## src/rtl/xt_bus_pkg.sv

```systemverilog
// Shared XT bus definitions: LB bridge state encoding, default timeout/error data
// and the helper that extracts a peripheral index from an LB address.
package xt_bus_pkg;

   typedef enum logic [1:0] {
      IDLE = 2'd0,
      WR   = 2'd1,
      RD   = 2'd2,
      RESP = 2'd3
   } lb_bridge_state_e;

   localparam int          LB_TIMEOUT_DEFAULT = 15;
   localparam logic [31:0] LB_ERR_RDATA       = 32'hDEAD_BEEF;

   // Peripheral index lives in the top sel_w bits of an lb_aw-wide address.
   function automatic logic [31:0] lb_slave_index(input logic [31:0] addr,
                                                  input int          lb_aw,
                                                  input int          sel_w);
      logic [31:0] mask;
      mask = (32'd1 << sel_w) - 32'd1;
      return (addr >> (lb_aw - sel_w)) & mask;
   endfunction

endpackage

```

## src/rtl/xt_lb_watchdog.sv

```systemverilog
// Per-access wait counter; flags expiry when the limit is reached and ready is
// still low in that same cycle, so a last-moment ready is treated as success.
module xt_lb_watchdog
   import xt_bus_pkg::*;
#(
   parameter int TIMEOUT = LB_TIMEOUT_DEFAULT
) (
   input  logic clk,
   input  logic rst,
   input  logic clear,
   input  logic enable,
   input  logic ready,
   output logic expire
);

   logic [7:0] count_q;
   logic [7:0] count_d;

   always_comb begin
      count_d = count_q;
      if (clear) begin
         count_d = '0;
      end else if (enable && !ready) begin
         count_d = count_q + 8'd1;
      end
   end

   assign expire = enable && !ready && (count_q == 8'(TIMEOUT));

   always_ff @(posedge clk or posedge rst) begin
      if (rst) begin
         count_q <= '0;
      end else begin
         count_q <= count_d;
      end
   end

endmodule

```

## src/rtl/xt_lb_bridge.sv

```systemverilog
// XT_HB slave to shared XT_LB segment bridge: write-before-read ordering,
// per-slave wait states, read-data mux and a timeout watchdog with sticky error.
module xt_lb_bridge
   import xt_bus_pkg::*;
#(
   parameter int          HB_AW      = 14,
   parameter int          LB_AW      = 8,
   parameter int          NUM_SLAVES = 4,
   parameter int          SEL_W      = $clog2(NUM_SLAVES),
   parameter int          TIMEOUT    = LB_TIMEOUT_DEFAULT,
   parameter logic [31:0] ERR_RDATA  = LB_ERR_RDATA
) (
   input  logic                     clk,
   input  logic                     rst,
   input  logic                     hb_ren,
   input  logic                     hb_wen,
   input  logic [HB_AW-1:0]         hb_raddr,
   input  logic [HB_AW-1:0]         hb_waddr,
   input  logic [31:0]              hb_wdata,
   input  logic [1:0]               hb_write_width,
   output logic                     hb_ready,
   output logic [31:0]              hb_rdata,
   output logic                     hb_rvalid,
   output logic                     lb_ren,
   output logic                     lb_wen,
   output logic [LB_AW-1:0]         lb_addr,
   output logic [31:0]              lb_wdata,
   output logic [1:0]               lb_write_width,
   input  logic [NUM_SLAVES*32-1:0] slv_rdata,
   input  logic [NUM_SLAVES-1:0]    slv_ready,
   input  logic                     err_clr,
   output logic                     err,
   output logic [LB_AW-1:0]         err_addr
);

   lb_bridge_state_e state_q, state_d;
   logic [LB_AW-1:0] raddr_q, raddr_d;
   logic             rd_pend_q, rd_pend_d;
   logic [LB_AW-1:0] lb_addr_q, lb_addr_d;
   logic [31:0]      lb_wdata_q, lb_wdata_d;
   logic [1:0]       lb_width_q, lb_width_d;
   logic             lb_ren_q, lb_ren_d;
   logic             lb_wen_q, lb_wen_d;
   logic             hb_ready_q, hb_ready_d;
   logic [31:0]      hb_rdata_q, hb_rdata_d;
   logic             hb_rvalid_q, hb_rvalid_d;
   logic             err_q, err_d;
   logic [LB_AW-1:0] err_addr_q, err_addr_d;

   logic [SEL_W-1:0] sel_idx;
   logic             sel_ready;
   logic [31:0]      sel_rdata;
   logic             in_access;
   logic             access_done;
   logic             expire;

   // lb_addr_q already holds the address of whichever access is on the bus.
   assign sel_idx     = SEL_W'(lb_slave_index(32'(lb_addr_q), LB_AW, SEL_W));
   assign sel_ready   = slv_ready[sel_idx];
   assign sel_rdata   = slv_rdata[32*int'(sel_idx) +: 32];
   assign in_access   = (state_q == WR) || (state_q == RD);
   assign access_done = in_access && (sel_ready || expire);

   xt_lb_watchdog #(
      .TIMEOUT (TIMEOUT)
   ) u_watchdog (
      .clk    (clk),
      .rst    (rst),
      .clear  (!in_access || access_done),
      .enable (in_access),
      .ready  (sel_ready),
      .expire (expire)
   );

   generate
      if (HB_AW > LB_AW) begin : g_hb_upper
         logic unused_hb_upper;
         assign unused_hb_upper = ^{hb_raddr[HB_AW-1:LB_AW], hb_waddr[HB_AW-1:LB_AW]};
      end
   endgenerate

   always_comb begin
      // NOTE: every _d starts from its current value so no branch below can infer a latch.
      state_d     = state_q;
      raddr_d     = raddr_q;
      rd_pend_d   = rd_pend_q;
      lb_addr_d   = lb_addr_q;
      lb_wdata_d  = lb_wdata_q;
      lb_width_d  = lb_width_q;
      lb_ren_d    = lb_ren_q;
      lb_wen_d    = lb_wen_q;
      hb_ready_d  = hb_ready_q;
      hb_rdata_d  = hb_rdata_q;
      hb_rvalid_d = 1'b0;
      err_d       = err_q;
      err_addr_d  = err_addr_q;

      case (state_q)
         IDLE: begin
            if (hb_wen || hb_ren) begin
               raddr_d    = hb_raddr[LB_AW-1:0];
               lb_wdata_d = hb_wdata;
               lb_width_d = hb_write_width;
               rd_pend_d  = hb_wen && hb_ren;
               hb_ready_d = 1'b0;
               if (hb_wen) begin
                  state_d   = WR;
                  lb_wen_d  = 1'b1;
                  lb_addr_d = hb_waddr[LB_AW-1:0];
               end else begin
                  state_d   = RD;
                  lb_ren_d  = 1'b1;
                  lb_addr_d = hb_raddr[LB_AW-1:0];
               end
            end
         end
         WR: begin
            if (access_done) begin
               lb_wen_d = 1'b0;
               if (rd_pend_q) begin
                  state_d   = RD;
                  rd_pend_d = 1'b0;
                  lb_ren_d  = 1'b1;
                  lb_addr_d = raddr_q;
               end else begin
                  state_d    = IDLE;
                  hb_ready_d = 1'b1;
               end
            end
         end
         RD: begin
            if (access_done) begin
               lb_ren_d   = 1'b0;
               hb_rdata_d = sel_ready ? sel_rdata : ERR_RDATA;
               state_d    = RESP;
            end
         end
         RESP: begin
            hb_rvalid_d = 1'b1;
            hb_ready_d  = 1'b1;
            state_d     = IDLE;
         end
         default: state_d = IDLE;
      endcase

      // A timeout in the same cycle as err_clr wins and reloads the address.
      if (expire) begin
         err_d = 1'b1;
         if (!err_q || err_clr) begin
            err_addr_d = lb_addr_q;
         end
      end else if (err_clr) begin
         err_d      = 1'b0;
         err_addr_d = '0;
      end
   end

   // NOTE: sequential state uses non-blocking assignments so every flop samples pre-edge values.
   always_ff @(posedge clk or posedge rst) begin
      if (rst) begin
         state_q     <= IDLE;
         raddr_q     <= '0;
         rd_pend_q   <= 1'b0;
         lb_addr_q   <= '0;
         lb_wdata_q  <= '0;
         lb_width_q  <= '0;
         lb_ren_q    <= 1'b0;
         lb_wen_q    <= 1'b0;
         hb_ready_q  <= 1'b1;
         hb_rdata_q  <= '0;
         hb_rvalid_q <= 1'b0;
         err_q       <= 1'b0;
         err_addr_q  <= '0;
      end else begin
         state_q     <= state_d;
         raddr_q     <= raddr_d;
         rd_pend_q   <= rd_pend_d;
         lb_addr_q   <= lb_addr_d;
         lb_wdata_q  <= lb_wdata_d;
         lb_width_q  <= lb_width_d;
         lb_ren_q    <= lb_ren_d;
         lb_wen_q    <= lb_wen_d;
         hb_ready_q  <= hb_ready_d;
         hb_rdata_q  <= hb_rdata_d;
         hb_rvalid_q <= hb_rvalid_d;
         err_q       <= err_d;
         err_addr_q  <= err_addr_d;
      end
   end

   assign hb_ready       = hb_ready_q;
   assign hb_rdata       = hb_rdata_q;
   assign hb_rvalid      = hb_rvalid_q;
   assign lb_ren         = lb_ren_q;
   assign lb_wen         = lb_wen_q;
   assign lb_addr        = lb_addr_q;
   assign lb_wdata       = lb_wdata_q;
   assign lb_write_width = lb_width_q;
   assign err            = err_q;
   assign err_addr       = err_addr_q;

endmodule

```

## config.mk

```make
export PLATFORM = ihp-sg13g2
export DESIGN_NAME = xt_lb_bridge
export DESIGN_NICKNAME = d
export VERILOG_FILES = /design/src/rtl/xt_bus_pkg.sv /design/src/rtl/xt_lb_watchdog.sv /design/src/rtl/xt_lb_bridge.sv
export SDC_FILE = /design/constraint.sdc
export NUM_CORES = 1
export LEC_CHECK = 0
export ABC_AREA = 1
export BUFFER_PORTS_ARGS = -buffer_cell sg13g2_buf_2
export CAP_MARGIN = 20
export CELL_PAD_IN_SITES_DETAIL_PLACEMENT = 1
export CELL_PAD_IN_SITES_GLOBAL_PLACEMENT = 1
export CORE_AREA = 20 20 183 186
export DETAILED_ROUTE_END_ITERATION = 6
export DIE_AREA = 0 0 203 206
export PLACE_DENSITY_LB_ADDON = 0.05
export SETUP_SLACK_MARGIN = 0.02
export SLEW_MARGIN = 20
export SYNTH_ARGS = -nofsm -noshare
export SYNTH_HDL_FRONTEND = slang
export SYNTH_SLANG_ARGS = --single-unit
```

## constraint.sdc

```tcl
create_clock -name clk -period 3.1 [get_ports clk]
set_input_delay 0.155 -clock clk [delete_from_list [all_inputs] [get_ports clk]]
set_output_delay 0.155 -clock clk [all_outputs]
set_load 0.05 [all_outputs]
```

# == Word-level counts from Yosys, hierarchy flattened ==
# Index checks and enable logic that the tools add are counted.
# classes
addsub,1
mul,0
div_mod_pow,0
order_cmp,1
n_eq_ne,12
shift,1
mux,37
n_bitwise,0
n_reduce_logical,27
# op_table
op,count
128-bit by 8-bit variable part select with 32-bit output,1
8-bit 2-to-1 mux,9
32-bit 2-to-1 mux,1
8-bit one-hot mux with 2 select lines,1
1-bit 2-to-1 mux,15
2-bit != test (second input constant),7
4-bit AND reduction,3
2-bit 2-to-1 mux,5
8-bit by 1-bit adder with 8-bit output (second input constant),1
8-bit by 4-bit equality test with 1-bit output (second input constant),1
2-bit one-hot mux with 4 select lines,1
1-bit one-hot mux with 3 select lines,2
2-bit AND reduction,3
3-bit AND reduction,2
6-bit AND reduction,1
2-bit nonzero test,3
3-bit nonzero test,2
1-bit logical OR,5
2-bit equality test (second input constant),2
1-bit logical AND,4
1-bit one-hot mux with 2 select lines,2
1-bit logical NOT,3
2-bit by 3-bit < comparator with 1-bit output (second input constant),1
1-bit binary-select mux with 2-bit select,1
3 further kinds,3
# word_totals
reg_bits,106
latch_bits,0
ram_bits,0
romBits,0
output_inout_bits,87
wordCells,93
mem_count,0

# == Depth between registers and ports, before layout ==
# Gate-level depths: netlist of run 1.
# logic_depth
ltp_word,9
ltp_mapped,11

# == Cells and area by module ==
# From an unflattened synthesis of run 1, not the netlist that was laid out.
# unflattened
hier_cells,606
hier_area_um2,9896.0
# modules_own_cells
module,n_inst,cells_per_inst,area_per_inst_um2
xt_lb_bridge,1,561,9190.2
xt_lb_watchdog,1,45,705.8

# == Least setup slack after synthesis of run 1 ==
# No wires, ideal clock.
# synth_timing
path_type,reg2reg
from,register lb_addr_q[6] (netlist: lb_addr[6])
to,register lb_addr_q[0] (netlist: lb_addr[0])
setup_time_ns,0.118
arrival_time_ns,1.119
setup_slack_ns,1.863
path_stages_with_launch,11
path_buffers,2
synth_period_minus_slack_ns,1.237
cell_sequence,dfrbpq_1 buf_8 nand2_1 nand3_1 nand2_2 nand3_1 nand3_1 nor2b_2 buf_8 nand2_2 nand2_2
# synth_via
elab_chain_len,9
# synth_lines
element,line,rtl
start: declaration,xt_lb_bridge.sv:39,"logic [LB_AW-1:0] lb_addr_q, lb_addr_d;"
start signal: assignment,xt_lb_bridge.sv:178,lb_addr_q <= lb_addr_d;
1-bit binary-select mux with 2-bit select *,xt_lb_bridge.sv:59,assign sel_ready = slv_ready[sel_idx];
1-bit 2-to-1 mux (not written as such) *,xt_lb_bridge.sv:59,
1-bit logical NOT,xt_lb_watchdog.sv:28,assign expire = enable && !ready && (count_q == 8'(TIMEOUT));
1-bit logical AND (2 in a row),xt_lb_watchdog.sv:28,
1-bit logical OR *,xt_lb_bridge.sv:62,assign access_done = in_access && (sel_ready || expire);
1-bit logical AND *,xt_lb_bridge.sv:62,
2-bit != test (no source line) *,--,
4-bit AND reduction (no source line) *,--,
# Every way passes the cells marked *; elsewhere a longest branch is shown, timed or not. The select of a mux whose other input is x is not followed.
# A chain may end at the register's enable or synchronous reset.

# == Worst setup path after layout of run 1 ==
# layout_timing
from,register lb_addr_q[6] (netlist: lb_addr[6])
to,register hb_rdata_q[9] (netlist: hb_rdata[9])
# layout_via
elab_chain_len,8
word_cells_on_any_way,10
# layout_lines
element,line,rtl
"parallel branches: the longest is 8 deep, another holds 128-bit by 8-bit variable part select with 32-bit output",--,
end signal: assignment,xt_lb_bridge.sv:184,hb_rdata_q <= hb_rdata_d;
end: declaration,xt_lb_bridge.sv:45,"logic [31:0] hb_rdata_q, hb_rdata_d;"
# Parallel ways; which one is timed is not known. The select of a mux whose other input is x is not followed.

==> impl_metrics.json, run 1 <==
{
  "wl_metal4_um": 344,
  "syn-num-nets": 846,
  "die_area_mm2": 0.0418,
  "final_area_mm2": 0.0134,
  "synth_commonest_cells": "a21oi_1 (106), dfrbpq_1 (106), nand2_1 (100), inv_1 (81), o21ai_1 (60)",
  "ff2ff_setup_slack_ns": 1.25,
  "rows": 43,
  "ys_seq_area_frac": 0.513,
  "yosys_register_bits": 106,
  "synth.avg_cell_area_um2": 15.7,
  "numPortBuffers": 273,
  "final_nets": 1172,
  "ys_warn_count": 1,
  "power_frac_comb": 0.422,
  "grt_setup_unrepaired": "no",
  "initial_core_util": 0.383,
  "hold_path_end": "raddr_q[2]",
  "end_kind": "flip-flop",
  "h-tree-depth": 4,
  "worst_slew_pin_slew_ns": 0.516,
  "ys.flop_type": "dfrbpq_1",
  "syn_to_final_growth_pct": 32.6,
  "grt_max_degree": 17,
  "status": "finished with violations",
  "gp_congestion": 0.611,
  "ys_types": 28,
  "cts_buffers": 17,
  "p_sw_frac": 0.370,
  "finClkSkew_ns": 0.0116,
  "wl_per_cell_um": 30.7,
  "maxCapViolCount": 0,
  "clkLatencyLatePin_ns": 0.30,
  "hold_depth": 3,
  "clock_path_buffers": 2,
  "hold_violations": 0,
  "tap_cells": 0,
  "vias": 5431,
  "drive_above_1_share": 0.327,
  "synthCells": 647,
  "path_cells": "buf_1, buf_1, buf_1, buf_1, buf_1, buf_1, a21oi_1, o21ai_1, nand2_1, a21oi_1",
  "setup_viol": 0,
  "ir_worst_vdd_mv": 9.36,
  "hp-class": "input port to flip-flop",
  "antenna_cells": 0,
  "power_density_mw_per_mm2": 518,
  "synth_largest_area_cell": "dfrbpq_1",
  "overflow": 0,
  "grt_pass1_vias": 5879,
  "clk_pin_slew_ns": 0.03,
  "crit_top_cell": "buf_1",
  "p_leak_nw": 801,
  "die_h_um": 206,
  "arrival_ns": 2.02,
  "antenna_found_initial": 0,
  "min_from": "hb_raddr[2]",
  "min_period_over_period": 0.596,
  "fin_crit_ns": 1.85,
  "tns_ns": 0,
  "rr_endpoint": "hb_rdata[9]",
  "grt_pass1_wl_mm": 44.4,
  "dr_wl_metal3_mm": 13.2,
  "fill_cells": 1897,
  "hpwl_mm": 25.6,
  "core_area_mm2": 0.0264,
  "fanout_violations": 1,
  "post-cts-setup-buffers": 0,
  "netlist.area_leader.share": 0.513,
  "wl_metal2_mm": 16.4,
  "grt_usage": 0.0947,
  "p_clk_frac": 0.169,
  "worstPathRequired_ns": 3.27,
  "slew_violations": 0,
  "ant_nets": 0,
  "seq_power_share": 0.409,
  "p_switching_w": 0.00258,
  "cts_root_buf": "buf_8",
  "via_per_inst": 5.56,
  "fmax_mhz": 541,
  "post-route-drc-count": 0,
  "critPathMaxStageDelay_ns": 0.32,
  "p_int_w": 0.00438,
  "syn_area_mm2": 0.0101,
  "relSlewSlack": 0.794,
  "wl_mm": 30.0,
  "cpMaxStageDelayCell": "dfrbpq_1",
  "drt-pass1-iter-count": 4,
  "die_w_um": 203,
  "violations": "max-fanout violations",
  "crit_path_start_kind": "flip-flop",
  "worstReg2RegStart": "lb_addr[6]",
  "reg2reg_depth": 10,
  "crit_path_max_fanout": 8,
  "cts.sinks": 106,
  "worst-setup-path-type": "flip-flop to flip-flop",
  "ys_top_cells_by_area": "dfrbpq_1 (51%), a21oi_1 (9.5%), nand2_1 (7.2%), mux2_1 (6.1%), o21ai_1 (5.4%)",
  "ios": 286,
  "post_dp_cell_area_mm2": 0.0126,
  "dr.first_iter.drc_count": 205,
  "cts_tree": "done"
}
-- layout by cell type (no fill, tap or decap), types with 2 or more instances in the layout --
| cell | count |
|---|---|
| inv_1 | 87 |
| a21oi_1 | 106 |
| nor2b_1 | 2 |
| dlygate4sd3_1 | 4 |
| dfrbpq_1 | 106 |
| nand2_2 | 19 |
| nor2_2 | 3 |
| nor3_1 | 9 |
| nand2_1 | 100 |
| a21o_1 | 2 |
| nand3_1 | 8 |
| nor2_1 | 48 |
| buf_1 | 70 |
| mux2_1 | 34 |
| buf_2 | 273 |
| o21ai_1 | 60 |
| inv_2 | 2 |
| a22oi_1 | 16 |
| nand2b_1 | 3 |
| a21oi_2 | 2 |
| buf_16 | 16 |
-- per-layer routing --
layer	vias up	global-route usage	share of wire
Metal5	-	0	0
Metal4	0	0	0.011
Metal3	48	0.148	0.44
Metal2	2526	0.242	0.55
Metal1	2857	-	-
-- how the worst max path moves through the flow --
stage                     from  cells after the start  slack (ns)          end
finish              lb_addr[6]                     10        1.25  hb_rdata[9]
global route        lb_addr[6]                     10        1.01  hb_rdata[9]
CTS                 lb_addr[6]                     10        1.21  hb_rdata[9]
detailed placement  lb_addr[6]                     10        1.23  hb_rdata[9]
global placement    lb_addr[6]                     10        1.32  hb_rdata[9]
floorplan                  rst                      1        0.92          err
-- logic make-up (layout without fill, tap and decap cells) --
group,after synthesis,after routing,share of synthesized area
AND/OR/NAND/NOR,196,196,0.155
AO/OA/AOI/OAI,186,186,0.171
buffers and inverters,124,454,0.0992
flip-flops,106,106,0.513
multiplexers,34,34,0.0609
XOR/XNOR,1,1,0.00143
-- repair_timing --
action | in CTS | in global routing
resized for setup | 0 | 0
hold buffers | 0 | 4
endpoints found under the hold margin | 0 | 4
-- state kept, by name, indices dropped and copies added, names as in the netlist --
register / cells
raddr_q: 8
u_watchdog.count_q: 8
err_addr: 8
state_q: 2
hb_ready: 1
lb_wdata: 32
lb_addr: 8
err: 1
lb_ren: 1
rd_pend_q: 1
hb_rvalid: 1
lb_wen: 1
hb_rdata: 32
lb_write_width: 2
-- critical path: cells and delay by family, from the launching register on --
family | cells | cell delay, ns
AND/OR/NAND/NOR | 1 | 0.10
buffers and inverters | 6 | 1.07
flip-flops | 1 | 0.32
AO/OA/AOI/OAI | 3 | 0.23
-- area by class of cell --
class / count / area [um^2] / share of cell area
clock buffers: 17 / 749 / 0.0558
clock inverters: 6 / 32.7 / 0.00243
inverters: 84 / 474 / 0.0353
multi-input cells: 417 / 3930 / 0.293
flip-flops and latches: 106 / 5190 / 0.387
repair buffers: 347 / 3050 / 0.227
-- power groups by stage --
stage | registers, W | clock network (W) | logic (W)
6_report | 0.00285 | 0.00118 | 0.00294
5_1_grt | 0.00289 | 0.00125 | 0.00320
2_1_floorplan | 0.00361 | 0 | 0.00144
3_5_place_dp | 0.00287 | 0 | 0.00296
3_3_place_gp | 0.00285 | 0 | 0.00289
4_1_cts | 0.00285 | 0.00120 | 0.00297
-- metrics by stage --
| step | total power, W | util | instances | hold slack (ns) | worst slack [ns] |
|---|---|---|---|---|---|
| finish | 0.00696 | 0.508 | 977 | 0.0418 | 1.25 |
| detailed placement | 0.00583 | 0.476 | 950 | 0.281 | 1.23 |
| global route | 0.00735 | 0.508 | 977 | 0.0000162 | 1.01 |
| floorplan | 0.00505 | - | 647 | 0.259 | 0.915 |
| CTS | 0.00703 | 0.505 | 973 | 0.0189 | 1.21 |
| global placement | 0.00575 | 0.476 | 950 | 0.269 | 1.32 |
(Power assumes the default switching activity.)
==> run 2: changes to the inputs <==
Settings changed: CORE_AREA 20 20 183 186 to 20 20 197 200, DIE_AREA 0 0 203 206 to 0 0 217 220.
Clock period 3.1 ns to 1.5 ns, I/O delays scaled along.
==> impl_metrics.json, run 2 (synthesis results as in run 1) <==
{
  "status": "finished with violations",
  "violations": "max-fanout violations",
  "setup_viol": 0,
  "crit_path_max_fanout": 8,
  "cts.sinks": 106,
  "crit_cells": 8,
  "antenna_found_initial": 0,
  "die_w_um": 217,
  "fin_crit_ns": 1.32,
  "crit_path_start_kind": "flip-flop",
  "p_switching_w": 0.00536,
  "ant_nets": 0,
  "relSlewSlack": 0.900,
  "maxCapViolCount": 0,
  "path_cells": "nand2_1, nand3_1, nand2_2, nand3_1, nand3_1, nor2b_2, nand2_2, nand2_2",
  "power.total_w": 0.0146,
  "layout_setup_ws_ns": 0.177,
  "cts_tree": "done",
  "worst-setup-path-type": "flip-flop to flip-flop",
  "fmax_mhz": 756,
  "gp_congestion": 0.644,
  "final_nets": 1223,
  "final_area_mm2": 0.0142,
  "grt_pass1_wl_mm": 45.8,
  "crit_family": "simple AND/OR/NAND/NOR gates",
  "drt-pass1-iter-count": 4,
  "dp_slack_ns": 0.122,
  "cts_root_buf": "buf_8",
  "layout_common_cells": "buf_2 (280), a21oi_1 (106), dfrbpq_1 (106), nand2_1 (100), inv_1 (86)",
  "grt_pass1_vias": 6176,
  "rows": 46,
  "tap_cells": 0,
  "hold_violations": 0,
  "via_per_inst": 5.43,
  "power_density_mw_per_mm2": 1030,
  "cts_buffers": 17,
  "grt_usage": 0.0861,
  "p_clk_frac": 0.167,
  "initial_core_util": 0.330,
  "numPortBuffers": 273,
  "core_area_mm2": 0.0307,
  "die_area_mm2": 0.0477,
  "p_leak_nw": 1030,
  "power_frac_comb": 0.429,
  "syn_to_final_growth_pct": 40.2,
  "antenna_cells": 0,
  "hpwl_mm": 26.1,
  "drive_above_1_share": 0.321,
  "seq_power_share": 0.404,
  "wl_mm": 31.0,
  "ios": 286,
  "grt_max_degree": 17,
  "post-route-drc-count": 0,
  "fanout_violations": 1,
  "p_int_w": 0.00921,
  "h-tree-depth": 4,
  "min_period_over_period": 0.882,
  "p_sw_frac": 0.368,
  "clkLatencyLatePin_ns": 0.30,
  "crit_buf_inv": 0,
  "wl_per_cell_um": 30.1,
  "critPathMaxStageDelay_ns": 0.29,
  "final_common_cell": "buf_2",
  "post_dp_cell_area_mm2": 0.0127,
  "clk_pin_slew_ns": 0.03,
  "dr.first_iter.drc_count": 200,
  "hold_depth": 4,
  "arrival_ns": 1.51,
  "slew_violations": 0,
  "die_h_um": 220,
  "end_kind": "flip-flop",
  "grt_setup_unrepaired": "no",
  "finClkSkew_ns": 0.0105,
  "worstPathRequired_ns": 1.68,
  "worst_slew_pin_slew_ns": 0.251,
  "ir_worst_vdd_mv": 12.6,
  "clock_path_buffers": 2,
  "tns_ns": 0,
  "reg2reg_depth": 8,
  "hp-class": "input port to flip-flop",
  "overflow": 0,
  "vias": 5583,
  "cpMaxStageDelayCell": "dfrbpq_1"
}
[run 2: cell count changes in the layout (fill, tap and decap cells not counted)]
cell	before	now
dlygate4sd3_1	4	43
buf_2	273	280
buf_1	70	72
buf_4	0	2
buf_8	1	2
inv_1	87	86
inv_2	2	3
[run 2: metrics by stage]
stage | hold slack, ns | util | cells
finish | 0.0180 | 0.462 | 1028
global route | 0.00165 | 0.462 | 1028
CTS | 0.00943 | 0.462 | 1027
detailed placement | 0.267 | 0.413 | 961
global placement | 0.266 | 0.413 | 961
floorplan | 0.189 | - | 647
[run 2: worst register-to-register path, stage by stage, from the launching register on]
cell and delay (ns):
dfrbpq_1 0.29, nand2_1 0.09, nand3_1 0.07, nand2_2 0.11, nand3_1 0.11, nand3_1 0.16
nor2b_2 0.25, nand2_2 0.10, nand2_2 0.04
[run 2: final timing paths]
path / startpoint / to / slack (ns)
setup / recovery: lb_addr[6] / lb_addr[2] / 0.18
hold / removal: err_clr / err_addr[1] / 0.02
setup reg to reg: lb_addr[6] / lb_addr[2] / 0.18
hold reg to reg: u_watchdog.count_q[0] / u_watchdog.count_q[0] / 0.28
max in group asynchronous: rst / hb_rvalid / 0.94
min in group asynchronous: rst / lb_wdata[26] / 0.05
[run 2: power by group through the flow]
| stage | logic, W | registers (W) | clock network, W |
|---|---|---|---|
| detailed placement | 0.00619 | 0.00593 | 0 |
| CTS | 0.00630 | 0.00591 | 0.00250 |
| global placement | 0.00609 | 0.00590 | 0 |
| finish | 0.00625 | 0.00589 | 0.00243 |
| global route | 0.00683 | 0.00599 | 0.00261 |
| floorplan | 0.00297 | 0.00745 | 0 |
[run 2: final cells by class]
class	instances	area (um^2)
clock buffers	17	749
inverters	84	475
multi-input cells	417	3930
flip-flops and latches	106	5190
clock inverters	6	32.7
fillers	2192	16500
repair buffers	398	3820
[run 2: layer usage]
layer	GRT usage	up-vias	wire, um
Metal1	-	2953	-
Metal2	0.215	2574	16900
Metal3	0.136	54	13600
Metal4	0.00318	2	499
Metal5	0	-	6
[run 2: timing repair]
action | 4_1_cts | 5_1_grt
setup buffers | 0 | 1
endpoints found under the setup margin | 0 | 9
hold buffers | 43 | 0
hold endpoints to repair | 43 | 0
resized for setup | 0 | 1
